### src/rtl/elm_param_loader_pkg.sv
// Shared definitions for the hidden-layer parameter loader.
//   state_t    : loader FSM state encoding (ST_IDLE..ST_FINISH)
//   cfg_width  : width of the config_layer_num / config_neuron_num buses
//   cnt_width  : bit width needed to hold a count in 0..modulus-1
package elm_param_loader_pkg;

    typedef enum logic [2:0] {
        ST_IDLE   = 3'd0,
        ST_CLEAR  = 3'd1,
        ST_WEIGHT = 3'd2,
        ST_BIAS   = 3'd3,
        ST_FINISH = 3'd4
    } state_t;

    // The neuron config ports are sized 2*dataWidth+1 by the neuron design.
    function automatic int cfg_width(input int data_width);
        return 2 * data_width + 1;
    endfunction

    // A modulus of 1 still needs a one-bit register.
    function automatic int cnt_width(input int modulus);
        return (modulus > 1) ? $clog2(modulus) : 1;
    endfunction

endpackage

### src/rtl/elm_param_counter.sv
// Wrap counter with terminal-count flag, used for the weight index and the
// neuron index of the loader.
//   clk, rst : clock, asynchronous active-low reset
//   clr      : synchronous clear to zero (wins over inc)
//   inc      : advance by one, wrapping from MODULUS-1 to 0
//   count    : current count
//   tc       : count == MODULUS-1
module elm_param_counter
    import elm_param_loader_pkg::*;
#(
    parameter int MODULUS = 4,
    parameter int WIDTH   = cnt_width(MODULUS)
) (
    input  logic             clk,
    input  logic             rst,
    input  logic             clr,
    input  logic             inc,
    output logic [WIDTH-1:0] count,
    output logic             tc
);

    logic [WIDTH-1:0] count_reg;

    assign tc    = (count_reg == WIDTH'(MODULUS - 1));
    assign count = count_reg;

    always_ff @(posedge clk or negedge rst) begin
        if (!rst) begin
            count_reg <= '0;
        end else if (clr) begin
            count_reg <= '0;
        end else if (inc) begin
            count_reg <= tc ? '0 : count_reg + 1'b1;
        end
    end

endmodule

### src/rtl/elm_param_loader.sv
// Loads one hidden layer's weights and biases from a host word stream into
// the layer's neuron array.
//   clk, rst            : clock, asynchronous active-low reset
//   start               : pulse to begin a load (ignored unless idle)
//   s_data/s_valid/s_last/s_ready : host word stream
//   neuron_clr          : one-cycle clear of the neurons' write pointers
//   weightValue/weightValid : broadcast weight write strobe
//   bias_value/bias_valid   : bias word with one-hot per-neuron strobe
//   config_layer_num/config_neuron_num : registered write address
//   busy, done          : load in progress / one-cycle end-of-load pulse
//   err_last            : sticky misplaced-s_last flag, cleared by start
// Stream layout per neuron: NUM_WEIGHT weights followed by one bias.
module elm_param_loader
    import elm_param_loader_pkg::*;
#(
    parameter int  DATA_WIDTH  = 16,
    parameter int  NUM_WEIGHT  = 128,
    parameter int  NUM_NEURONS = 32,
    parameter int  LAYER_NO    = 1,
    parameter int  NEURON_BASE = 0,
    localparam int CFG_W       = cfg_width(DATA_WIDTH)
) (
    input  logic                   clk,
    input  logic                   rst,
    input  logic                   start,
    input  logic [DATA_WIDTH-1:0]  s_data,
    input  logic                   s_valid,
    input  logic                   s_last,
    output logic                   s_ready,
    output logic                   neuron_clr,
    output logic [DATA_WIDTH-1:0]  weightValue,
    output logic                   weightValid,
    output logic [DATA_WIDTH-1:0]  bias_value,
    output logic [NUM_NEURONS-1:0] bias_valid,
    output logic [CFG_W-1:0]       config_layer_num,
    output logic [CFG_W-1:0]       config_neuron_num,
    output logic                   busy,
    output logic                   done,
    output logic                   err_last
);

    localparam int W_W = cnt_width(NUM_WEIGHT);
    localparam int N_W = cnt_width(NUM_NEURONS);

    state_t state_reg, state_next;

    logic           accept;
    logic           start_take;
    logic           w_inc, n_inc;
    logic [W_W-1:0] w_cnt;
    logic [N_W-1:0] n_cnt;
    logic           w_tc, n_tc;
    logic           final_bias;
    logic           err_last_next;

    logic [DATA_WIDTH-1:0]  weight_value_reg;
    logic                   weight_valid_reg;
    logic [DATA_WIDTH-1:0]  bias_value_reg;
    logic [NUM_NEURONS-1:0] bias_valid_reg;
    logic [NUM_NEURONS-1:0] bias_hit;
    logic [CFG_W-1:0]       layer_num_reg;
    logic [CFG_W-1:0]       neuron_num_reg;
    logic                   err_last_reg;

    assign accept     = s_valid & s_ready;
    assign start_take = (state_reg == ST_IDLE) & start;
    assign w_inc      = accept & (state_reg == ST_WEIGHT);
    assign n_inc      = accept & (state_reg == ST_BIAS);
    assign final_bias = (state_reg == ST_BIAS) & n_tc;

    elm_param_counter #(.MODULUS(NUM_WEIGHT)) u_w_cnt (
        .clk   (clk),
        .rst   (rst),
        .clr   (start_take),
        .inc   (w_inc),
        .count (w_cnt),
        .tc    (w_tc)
    );

    elm_param_counter #(.MODULUS(NUM_NEURONS)) u_n_cnt (
        .clk   (clk),
        .rst   (rst),
        .clr   (start_take),
        .inc   (n_inc),
        .count (n_cnt),
        .tc    (n_tc)
    );

    // State register
    always_ff @(posedge clk or negedge rst) begin
        if (!rst) begin
            state_reg <= ST_IDLE;
        end else begin
            state_reg <= state_next;
        end
    end

    // Next-state logic. An s_last anywhere before the final bias beat aborts
    // the load after that beat has been forwarded.
    always_comb begin
        state_next = state_reg;
        case (state_reg)
            ST_IDLE:   if (start) state_next = ST_CLEAR;
            ST_CLEAR:  state_next = ST_WEIGHT;
            ST_WEIGHT: begin
                if (accept) begin
                    if (s_last)    state_next = ST_FINISH;
                    else if (w_tc) state_next = ST_BIAS;
                end
            end
            ST_BIAS: begin
                if (accept) begin
                    if (n_tc || s_last) state_next = ST_FINISH;
                    else                state_next = ST_WEIGHT;
                end
            end
            ST_FINISH: state_next = ST_IDLE;
            default:   state_next = ST_IDLE;
        endcase
    end

    // State-decoded outputs
    always_comb begin
        s_ready    = 1'b0;
        neuron_clr = 1'b0;
        busy       = 1'b0;
        done       = 1'b0;
        case (state_reg)
            ST_CLEAR: begin
                neuron_clr = 1'b1;
                busy       = 1'b1;
            end
            ST_WEIGHT, ST_BIAS: begin
                s_ready = 1'b1;
                busy    = 1'b1;
            end
            ST_FINISH: done = 1'b1;
            default: ;
        endcase
    end

    // Sticky error: set on a misplaced s_last or a final bias without it.
    always_comb begin
        err_last_next = err_last_reg;
        if (start_take) begin
            err_last_next = 1'b0;
        end else if (accept && (s_last != final_bias)) begin
            err_last_next = 1'b1;
        end
    end

    // One-hot decode of the current neuron index for the bias strobe.
    for (genvar gi = 0; gi < NUM_NEURONS; gi++) begin : g_bias_hit
        assign bias_hit[gi] = (n_cnt == N_W'(gi));
    end

    // Strobes and address are captured on the same edge so the address is
    // valid whenever a strobe is high; the address holds between beats.
    always_ff @(posedge clk or negedge rst) begin
        if (!rst) begin
            weight_value_reg <= '0;
            weight_valid_reg <= 1'b0;
            bias_value_reg   <= '0;
            bias_valid_reg   <= '0;
            layer_num_reg    <= '0;
            neuron_num_reg   <= '0;
            err_last_reg     <= 1'b0;
        end else begin
            weight_valid_reg <= w_inc;
            bias_valid_reg   <= n_inc ? bias_hit : '0;
            err_last_reg     <= err_last_next;
            if (w_inc) begin
                weight_value_reg <= s_data;
            end
            if (n_inc) begin
                bias_value_reg <= s_data;
            end
            if (accept) begin
                layer_num_reg  <= CFG_W'(LAYER_NO);
                neuron_num_reg <= CFG_W'(NEURON_BASE) + CFG_W'(n_cnt);
            end
        end
    end

    assign weightValue       = weight_value_reg;
    assign weightValid       = weight_valid_reg;
    assign bias_value        = bias_value_reg;
    assign bias_valid        = bias_valid_reg;
    assign config_layer_num  = layer_num_reg;
    assign config_neuron_num = neuron_num_reg;
    assign err_last          = err_last_reg;

endmodule

### config.mk
export PLATFORM = ihp-sg13g2
export DESIGN_NAME = elm_param_loader
export DESIGN_NICKNAME = d
export VERILOG_FILES = /design/src/rtl/elm_param_loader_pkg.sv /design/src/rtl/elm_param_counter.sv /design/src/rtl/elm_param_loader.sv
export SDC_FILE = /design/constraint.sdc
export NUM_CORES = 1
export LEC_CHECK = 0
export BUFFER_PORTS_ARGS = -buffer_cell sg13g2_buf_1
export CAP_MARGIN = 40
export CORE_MARGIN = 24
export CORE_UTILIZATION = 33
export CTS_CLUSTER_SIZE = 5
export DETAILED_ROUTE_END_ITERATION = 12
export PLACE_DENSITY = 0.69
export SLEW_MARGIN = 10
export SYNTH_ARGS = -nofsm -noshare
export SYNTH_HDL_FRONTEND = slang
export SYNTH_SLANG_ARGS = --single-unit
### constraint.sdc
create_clock -name clk -period 1.6 [get_ports clk]
set_input_delay 0.08 -clock clk [delete_from_list [all_inputs] [get_ports clk]]
set_output_delay 0.08 -clock clk [all_outputs]
set_load 0.05 [all_outputs]
==> After elaboration in Yosys (flattened, before gate mapping) <==
Cells that the tools add are included.
{ "totals": {"reg_bits": 87, "in_bits": 21, "out_inout_bits": 136, "word_cells": 88} }
{ "classes": {"addsub": 2, "n_eq_ne": 41, "muxes": 20, "bitwise": 5, "n_reduce_logical": 10} }
{ "ops": {"columns": ["cell", "n"], "rows": [
  ["== test 5 bit, second input constant", 16],
  ["== test 5 x 4 -> 1 bit, second input constant", 8],
  ["two-way mux 32 bit", 1],
  ["two-way mux 7 bit", 3],
  ["== test 5 x 3 -> 1 bit, second input constant", 4],
  ["two-way mux 3 bit", 6],
  ["two-way mux 5 bit", 3],
  ["one-hot mux 3 bit (4 select lines)", 1],
  ["== test 5 x 2 -> 1 bit, second input constant", 2],
  ["adder 7 x 1 -> 7 bit, second input constant", 1],
  ["== test 7 bit, second input constant", 1],
  ["== test 3 x 2 -> 1 bit, second input constant", 2],
  ["two-way mux 1 bit", 6],
  ["!= test 2 bit, second input constant", 3],
  ["nonzero test 2 bit", 3],
  ["adder 5 x 1 -> 5 bit, second input constant", 1],
  ["AND 1 bit", 5],
  ["== test 5 x 1 -> 1 bit, second input constant", 1],
  ["zero test 5 bit", 1],
  ["AND reduction 4 bit", 1],
  ["== test 3 x 1 -> 1 bit, second input constant", 1],
  ["== test 3 bit, second input constant", 1],
  ["zero test 3 bit", 1],
  ["!= test 3 x 2 -> 1 bit, second input constant", 1],
  ["other kinds (5)", 5]
]} }

==> Depth between registers and ports, before layout <==
Gate-level depths: netlist (run 1).
{ "depth": {"depth_word": 7, "depth_mapped": 6, "depth_no_buf": 4} }

==> Cells and area by module <==
A second synthesis (run 1) with hierarchy kept.
{ "unflattened": {"cells_unflattened": 310, "hier_area_um2": 6606.2} }
{ "by_module_without_submodules": {"columns": ["module", "n_inst", "cells_per_inst", "area_per_inst_um2", "seq_area_each_um2"], "rows": [
  ["elm_param_loader", 1, 255, 5575.7, 3674.2],
  ["elm_param_counter at u_w_cnt", 1, 33, 602.4, 342.9],
  ["elm_param_counter at u_n_cnt", 1, 22, 428.2, 244.9]
]} }

==> Worst setup path after synthesis (run 1) <==
OpenSTA, ideal clock, no wires.
{ "synth_timing": {"path_type": "reg-to-reg", "from": "register state_reg[1]", "to": "register u_n_cnt.count_reg[1], in the netlist u_n_cnt.count[1]", "setup_time_ns": 0.121, "arrival_time_ns": 1.114, "required_ns": 1.479, "path_slack_ns": 0.366, "path_stages_with_launch": 6, "n_path_buf": 1, "synth_period_minus_slack_ns": 1.234, "path_cell_list": "dfrbpq_1 > nor2b_1 > nand4_1 > buf_2 > xnor2_1 > nor2_1"} }
{ "synth_via": {"elab_chain_len": 6, "elab_cells_between_ends": 10, "classes_between": "eq/ne: 2; mux: 2; bitwise: 3; reduce/logical: 3"} }
{ "synth_lines": {"columns": ["element", "line", "rtl"], "rows": [
  ["start: declaration", "elm_param_loader.sv:45", "state_t state_reg, state_next;"],
  ["start signal: assignment", "elm_param_loader.sv:94", "state_reg <= state_next;"],
  ["== test 3 x 2 -> 1 bit", "elm_param_loader.sv:128", "case (state_reg)"],
  ["OR reduction 2 bit *", "elm_param_loader.sv:128", null],
  ["two-way mux 1 bit *", "elm_param_loader.sv:128", null],
  ["via s_ready", "elm_param_loader.sv:29", "output logic s_ready,"],
  ["AND 1 bit *", "elm_param_loader.sv:65", "assign accept = s_valid & s_ready;"],
  ["AND 1 bit *", "elm_param_loader.sv:68", "assign n_inc = accept & (state_reg == ST_BIAS);"],
  ["nonzero test 2 bit (no source line) *", null, null],
  ["end signal: assignment", "elm_param_counter.sv:33", "count_reg <= tc ? '0 : count_reg + 1'b1;"],
  ["end: declaration", "elm_param_counter.sv:22", "logic [WIDTH-1:0] count_reg;"]
]} }
Mark *: on every way through the listed nets, which the timed path passes. The rest lies on a longest branch.
A chain may end at the register's enable or synchronous reset.

==> Final worst setup path (run 1) <==
{ "layout_timing": {"from": "register state_reg[2]", "to": "register u_n_cnt.count_reg[3], in the netlist u_n_cnt.count[3]"} }
{ "layout_via": {"elab_chain_len": 6, "elab_cells_between_ends": 10, "classes_between": "eq/ne: 2; mux: 2; bitwise: 3; reduce/logical: 3"} }
{ "layout_lines": {"columns": ["element", "line"], "rows": [
  ["== test 3 x 2 -> 1 bit (on tied branches)", "elm_param_loader.sv:128, elm_param_loader.sv:68"],
  ["OR reduction 2 bit", "elm_param_loader.sv:128"],
  ["two-way mux 1 bit", "elm_param_loader.sv:128"],
  ["AND 1 bit", "elm_param_loader.sv:65"],
  ["AND 1 bit", "elm_param_loader.sv:68"],
  ["nonzero test 2 bit (no source line)", null]
]} }
Several ways; a longest one is shown, not always the timed one.

==> results.toml, run 1 <==
[worst_setup_path]
cp.arrival_ns = 1.49
slowest_delay_ns = 0.22
crit_fanout = 8
crit_chain = "nand3b_1, buf_1, buf_1, buf_1, nor3_1, xnor2_1, nor2_1"
path_buf_inv = 3
crit_slowest_cell = "dfrbpq_1"
worstSetupStartpointType = "flop"
cp-startpoint = "state_reg[2]"
r2r-start = "state_reg[2]"
cpLargestDelayFamily = "buffers and inverters"
cp.required_ns = 1.77
critical_path_class = "reg -> reg"
endpoint_kind = "flop"
crit_top_cell = "buf_1"

[cells_and_area]
final_net_count = 490
antenna_cells = 0
final_cell_mix = "123 x buf_1, 87 x dfrbpq_1, 60 x tielo, 37 x nor2_1, 33 x mux2_1"
largest_register_ffs = 32
fillers = 1168
area_delta_synth_final_pct = 27.0
final_common_cell = "buf_1"
drive_gt1_share_pct = 5.04

[detailed_routing]
wl_metal2_um = 6970
post_drt_via_cell_ratio = 5.21
wl_metal3_um = 7130
drt.antenna.violating_nets = 0
wl_um = 14200
metal4_length_um = 73
wire_per_inst_um = 29.8
initialDrtViolationCount = 107
drt_pass1_iterations = 4
remaining_drc_errors = 0
vias = 2482

[sta]
maxSlewViolCount = 0
rsz0062_at_grt = "no"
hold_viol = 0
fmaxAchievable_mhz = 758
drv_fanout = 1
slew_headroom_pct = 86.3
fin_crit_ns = 1.32
setup_tns_ns = 0
layout_setup_ws_ns = 0.281
worst_pin_slew_ns = 0.343
clock_skew_ns = 0.00628
hold_slack_ns = 0.0303
post-route-period-util_pct = 82.4
setup_viol_count_final = 0

[grt]
overflow = 0
grt_antenna_before_repair = 0
grt_max_degree = 17
grt_pass1_wl_um = 21400
grt_pass1_vias = 2789
track_usage_pct = 5.39

[floorplan]
tapCellCount = 0
die_h_um = 190
die_area_mm2 = 0.0362
start_util_pct = 33.7
num_rows = 37
coreArea_mm2 = 0.0199
die_x_um = 190
io_pins = 157

[outcome]
status = "finished with violations"
violations = "max-fanout violations"

[clock_tree]
cts_setup_buffers = 0
cts.htree.levels = 4
cts_made_buffers = 17
cts.path.max_buffers = 2
cts_root_buf = "buf_8"
cts_tree = "done"
cts_resized = 0
clkTransAtPathRegs_ns = 0.03
clock_sinks = 87
ctsHoldBuffers = 16
insertion_delay_ns = 0.29

[job]
max_cap_violations = 0

[synth]
ys_seq_area_share_pct = 63.7
netlist-cell-type-count = 28
ys_seq_elements = 87
syn-cell-area_mm2 = 0.00669
yosys_warnings = 1
synth.avg_cell_area_um2 = 20.8
syn_inst = 322
synthFlopType = "dfrbpq_1"

[place]
dp_hpwl_um = 11400
place.gp.congestion = 0.584
place_ws_ns = 0.292
io_buffers = 96

[pwr]
leakage_nw = 768
ir_drop_v = 0.00627
power_density_mw_per_mm2 = 946

[min_path]
min_from = "s_last"
hold_class = "in -> reg"
[worst reg2reg max path, stage by stage (launching register included)]
cell and delay, ns:
dfrbpq_1 0.22, nand3b_1 0.20, buf_1 0.17, buf_1 0.13, buf_1 0.16, nor3_1 0.15, xnor2_1 0.13, nor2_1 0.04
[cells in the mapped netlist (3+ instances only)]
| library cell | instances | area (um^2) |
|---|---|---|
| nand4_1 | 4 | 43.5 |
| xnor2_1 | 11 | 160 |
| inv_1 | 7 | 38.1 |
| nand3_1 | 5 | 45.4 |
| nand2_1 | 11 | 79.8 |
| buf_1 | 62 | 450 |
| buf_2 | 3 | 27.2 |
| dfrbpq_1 | 87 | 4260 |
| mux2_1 | 33 | 599 |
| nand2b_1 | 3 | 27.2 |
| o21ai_1 | 6 | 54.4 |
| buf_4 | 6 | 87.1 |
| nor4_1 | 12 | 131 |
| nor2b_1 | 6 | 54.4 |
| nor3_1 | 10 | 90.7 |
| nor2_1 | 37 | 269 |
| and2_1 | 4 | 36.3 |
[metrics by stage]
step	util [%]	instances	power (mW)	cell area (um^2)
after global placement	37.4	434	5.82	7430
after detailed placement	37.4	434	5.87	7430
after CTS	42.7	476	8.10	8490
after floorplan	-	381	5.41	7120
after global routing	42.7	476	8.34	8490
final	42.7	476	8.03	8490
[path summary, 6_finish.rpt]
| path | endpoint | depth (start not counted) | slack (ns) |
|---|---|---|---|
| max in group asynchronous | weightValue[11] | 3 | 1.01 |
| min in group asynchronous | bias_valid[4] | 1 | 0.08 |
| worst min register to register | config_layer_num[0] | 1 | 0.28 |
| worst min-delay path | state_reg[2] | 3 | 0.03 |
| worst max-delay path | u_n_cnt.count[3] | 7 | 0.28 |
| worst max register to register | u_n_cnt.count[3] | 7 | 0.28 |
[metal layers]
layer,vias up,track usage (%),part of all wire [%]
Metal3,19,9.35,50
Metal1,1324,-,-
Metal4,2,0,0.51
Metal2,1137,12.5,49
Metal5,-,0,0.14
[cell families (layout without fill, tap and decap cells)]
kind of cell	count (synthesis)	count (layout)	share of synthesized area (%)
AO/OA/AOI/OAI	9	9	1.33
XOR/XNOR	12	12	2.60
buffers and inverters	80	175	10.0
flip-flops	87	87	63.7
multiplexers	33	33	8.95
other	1	60	0.109
AND/OR/NAND/NOR	100	100	13.2
[power breakdown]
| group | total (mW) | internal (mW) | switching (mW) |
|---|---|---|---|
| Sequential | 3.88 | 3.67 | 0.217 |
| Combinational | 1.97 | 0.567 | 1.40 |
| Clock | 2.18 | 1.51 | 0.667 |
[layout make-up]
class	instances	area [um^2]	share of cell area [%]
repair buffers	142	1210	14.3
tie cells	60	435	5.13
flip-flops and latches	87	4260	50.2
clock inverters	9	49.0	0.577
inverters	7	38.1	0.449
clock buffers	17	749	8.82
multi-input cells	154	1750	20.6
No activity file was read; power rests on OpenSTA's default activity.
==> run 2: changes to the inputs <==
Clock period 1.6 ns to 1.3 ns, I/O delays scaled along.
==> results.toml, run 2 (synthesis results as in run 1) <==
[clock_tree]
clock_sinks = 87
cts_tree = "done"
insertion_delay_ns = 0.29
cts.path.max_buffers = 2
cts_root_buf = "buf_8"
cts.htree.levels = 4
cts_made_buffers = 17
clkTransAtPathRegs_ns = 0.03

[floorplan]
die_x_um = 190
die_h_um = 190
num_rows = 37
die_area_mm2 = 0.0362
coreArea_mm2 = 0.0199
tapCellCount = 0
start_util_pct = 33.7
io_pins = 157

[grt]
overflow = 0
grt_pass1_vias = 2724
track_usage_pct = 5.25
grt_max_degree = 17
grt_antenna_before_repair = 0
grt_pass1_wl_um = 20700

[detailed_routing]
remaining_drc_errors = 0
wire_per_inst_um = 28.8
wl_metal3_um = 7140
post_drt_via_cell_ratio = 5.14
initialDrtViolationCount = 83
metal4_length_um = 129
wl_um = 13900
vias = 2487
wl_metal2_um = 6660
drt_pass1_iterations = 4
drt.antenna.violating_nets = 0

[sta]
hold_viol = 0
slew_headroom_pct = 89.6
worst_pin_slew_ns = 0.261
maxSlewViolCount = 0
setup_viol_count_final = 0
clock_skew_ns = 0.00281
drv_fanout = 1
post-route-period-util_pct = 89.4
setup_tns_ns = 0
rsz0062_at_grt = "no"
fin_crit_ns = 1.16
fmaxAchievable_mhz = 861

[cells_and_area]
fin_util_pct = 43.0
largest_register_ffs = 32
fin_cells = 484
antenna_cells = 0
final_net_count = 498
area_delta_synth_final_pct = 27.8
fillers = 1168
final_cell_mix = "127 x buf_1, 87 x dfrbpq_1, 60 x tielo, 37 x nor2_1, 33 x mux2_1"
drive_gt1_share_pct = 5.79
final_common_cell = "buf_1"

[outcome]
violations = "max-fanout violations"
status = "finished with violations"

[pwr]
switching_power_mw = 2.79
leakage_nw = 759
p_int_mw = 7.07
p_comb_share_pct = 24.6
ir_drop_v = 0.0138
power.share.sequential_pct = 48.4
power_mw = 9.86
switching_share_pct = 28.3
power_density_mw_per_mm2 = 1150
power_frac_clock_pct = 27.0

[place]
io_buffers = 96
place.gp.congestion = 0.587
place_inst = 441
dp_hpwl_um = 11200

[job]
max_cap_violations = 0

[min_path]
hold_class = "in -> reg"

[worst_setup_path]
worstSetupStartpointType = "flop"
crit_fanout = 7
cp.required_ns = 1.47
critical_path_class = "reg -> reg"
cp.arrival_ns = 1.33
endpoint_kind = "flop"
## run 2: cell count changes in the layout (fill, tap and decap cells not counted)
cell / previous run / this run
buf_2: 1 / 5
buf_4: 0 / 1
buf_8: 3 / 2
buf_1: 123 / 127
## run 2: critical path, stage by stage, from the launching register on
cell and delay, ns:
dfrbpq_1 0.23, nand3b_1 0.10, buf_4 0.10, or2_1 0.17, buf_1 0.22, mux2_1 0.21
## run 2: what timing repair did
action,4_1_cts,5_1_grt
endpoints found under the setup margin,0,5
endpoints found under the hold margin,32,0
hold buffers,16,0
gates resized for setup,0,1
setup buffers,0,1
## run 2: cell type report
class	instances	area [um^2]	share of cell area, %
Timing Repair Buffer	150	1270	14.8
Clock inverter	9	49.0	0.573
Tie cell	60	435	5.09
Clock buffer	17	749	8.77
Sequential cell	87	4260	49.9
Inverter	7	38.1	0.446
Multi-Input combinational cell	154	1750	20.4
## run 2: layer usage
layer | GRT usage (%) | vias to the layer above | share of wire (%)
Metal5 | 0 | - | 0
Metal4 | 0 | 0 | 0.93
Metal3 | 9.13 | 27 | 51
Metal2 | 12.2 | 1121 | 48
Metal1 | - | 1339 | -
## run 2: power groups by stage
stage               Sequential [mW]  Combinational, mW  Clock (mW)
detailed placement             4.81               2.38           0
global placement               4.79               2.36           0
finish                         4.78               2.42        2.66
floorplan                      5.63               1.02           0
CTS                            4.78               2.42        2.71
global route                   4.84               2.57        2.80
## run 2: path summary, 6_finish.rpt
check	from	slack, ns	cells past startpoint	end
max	state_reg[2]	0.14	5	bias_value[2]
min	s_last	0.02	3	state_reg[2]
max reg2reg	state_reg[2]	0.14	5	bias_value[2]
min reg2reg	config_layer_num[0]	0.28	1	config_layer_num[0]
max in group asynchronous	rst	0.80	3	u_w_cnt.count[6]
min in group asynchronous	rst	0.04	1	bias_valid[13]
## run 2: metrics by stage
stage               setup slack (ns)  hold WS [ns]  area [um^2]
CTS                           0.0830      0.000376         8530
global route                  0.0460        0.0309         8550
detailed placement            0.0949         0.272         7470
floorplan                     0.0656         0.162         7120
finish                         0.138        0.0185         8550
global placement               0.149         0.268         7470
==> run 3: changes to the inputs <==
Settings changed: GPL_TIMING_DRIVEN from default to 0.
==> results.toml, run 3 (synthesis results as in run 1) <==
[place]
place.gp.congestion = 0.591
io_buffers = 96
place_ws_ns = -0.304
dp_hpwl_um = 12000

[sta]
clock_skew_ns = 0.00499
drv_fanout = 1
fin_crit_ns = 1.20
setup_viol_count_final = 0
slew_headroom_pct = 88.0
post-route-period-util_pct = 92.2
hold_viol = 0
layout_setup_ws_ns = 0.102
rsz0062_at_grt = "no"
fmaxAchievable_mhz = 835
worst_pin_slew_ns = 0.301
setup_tns_ns = 0
maxSlewViolCount = 0

[floorplan]
start_util_pct = 33.7
tapCellCount = 0
num_rows = 37
die_h_um = 190
die_x_um = 190
coreArea_mm2 = 0.0199
io_pins = 157
die_area_mm2 = 0.0362

[worst_setup_path]
crit_fanout = 8
cp.required_ns = 1.24
worstSetupStartpointType = "flop"
critical_path_class = "reg -> out"
cp.arrival_ns = 1.13
rr_worst_depth = 6
endpoint_kind = "output port"

[detailed_routing]
post_drt_via_cell_ratio = 4.85
initialDrtViolationCount = 101
remaining_drc_errors = 0
vias = 2660
drt.antenna.violating_nets = 0
drt_pass1_iterations = 4
wl_um = 15200
wire_per_inst_um = 27.8

[grt]
grt_pass1_wl_um = 22700
grt_antenna_before_repair = 0
overflow = 0
track_usage_pct = 5.74
grt_pass1_vias = 2982
grt_max_degree = 17

[min_path]
hold_class = "in -> reg"
hold_depth = 4

[clock_tree]
cts_root_buf = "buf_8"
cts.htree.levels = 4
cts.path.max_buffers = 2
cts_tree = "done"
cts_made_buffers = 17
clkTransAtPathRegs_ns = 0.03
insertion_delay_ns = 0.29
clock_sinks = 87

[cells_and_area]
final_net_count = 562
antenna_cells = 0
final_cell_mix = "177 x buf_1, 85 x dfrbpq_1, 60 x tielo, 36 x nor2_1, 33 x mux2_1"
final_common_cell = "buf_1"
drive_gt1_share_pct = 8.03
largest_register_ffs = 32
area_delta_synth_final_pct = 36.6

[pwr]
power_mw = 10.1
leakage_nw = 731
power_density_mw_per_mm2 = 1100
ir_drop_v = 0.0182

[outcome]
violations = "max-fanout violations"
status = "finished with violations"

[job]
max_cap_violations = 0
==> run 3: changes by cell type in the layout (fill, tap and decap cells not counted), sizes merged <==
cell and delta:
dlygate4sd3 +1, buf +63
==> run 3: repair_timing <==
| action | CTS | global route |
|---|---|---|
| endpoints found under the setup margin | 23 | 23 |
| setup buffers | 2 | 1 |
| hold endpoints to repair | 33 | 0 |
| gates resized for setup | 6 | 7 |
| pin swaps | 1 | 0 |
| hold buffers | 17 | 0 |
==> run 3: path summary, 6_finish.rpt <==
kind	end	slack, ns	startpoint
worst max-delay path	done	0.10	state_reg[0]
worst min-delay path	state_reg[0]	0.06	start
min in group asynchronous	bias_valid[21]	0.26	rst
worst max register to register	bias_value[5]	0.12	state_reg[2]
max in group asynchronous	bias_valid[2]	0.49	rst
worst min register to register	config_layer_num[0]	0.28	config_layer_num[0]
==> run 3: layout make-up <==
class	count	area, um^2
fill	1149	10700
multi-input combinational	154	1750
buffer	73	633
sequential	87	4270
timing repair buffer	141	1210
clock buffer	17	749
tie	60	435
clock inverter	9	49.0
inverter	7	38.1
==> run 3: power breakdown <==
part	total, mW	switching (mW)	internal (mW)
sequential	4.77	0.253	4.52
clock	2.69	0.827	1.86
combinational	2.60	1.77	0.825
total	10.1	2.85	7.20
==> run 3: stage by stage <==
stage | cells | util [%] | hold WS [ns] | cell area, um^2
floorplan | 381 | - | 0.162 | 7120
global placement | 477 | 39.3 | 0.268 | 7810
detailed placement | 502 | 40.2 | 0.271 | 7990
CTS | 547 | 45.8 | 0.0408 | 9110
global route | 548 | 46.0 | 0.0427 | 9140
finish | 548 | 46.0 | 0.0578 | 9140
==> run 3: per-layer routing <==
| layer | track usage (%) | vias up | wire [um] |
|---|---|---|---|
| Metal3 | 9.98 | 22 | 7570 |
| Metal2 | 13.3 | 1171 | 7510 |
| Metal4 | 0 | 2 | 126 |
| Metal5 | 0 | - | 1 |
| Metal1 | - | 1465 | - |
==> run 3: critical path: stages (launching register included) <==
cell and delay, ns:
dfrbpq_1 0.18, buf_4 0.08, buf_2 0.12, nor2_1 0.12, and2_1 0.11, buf_1 0.22
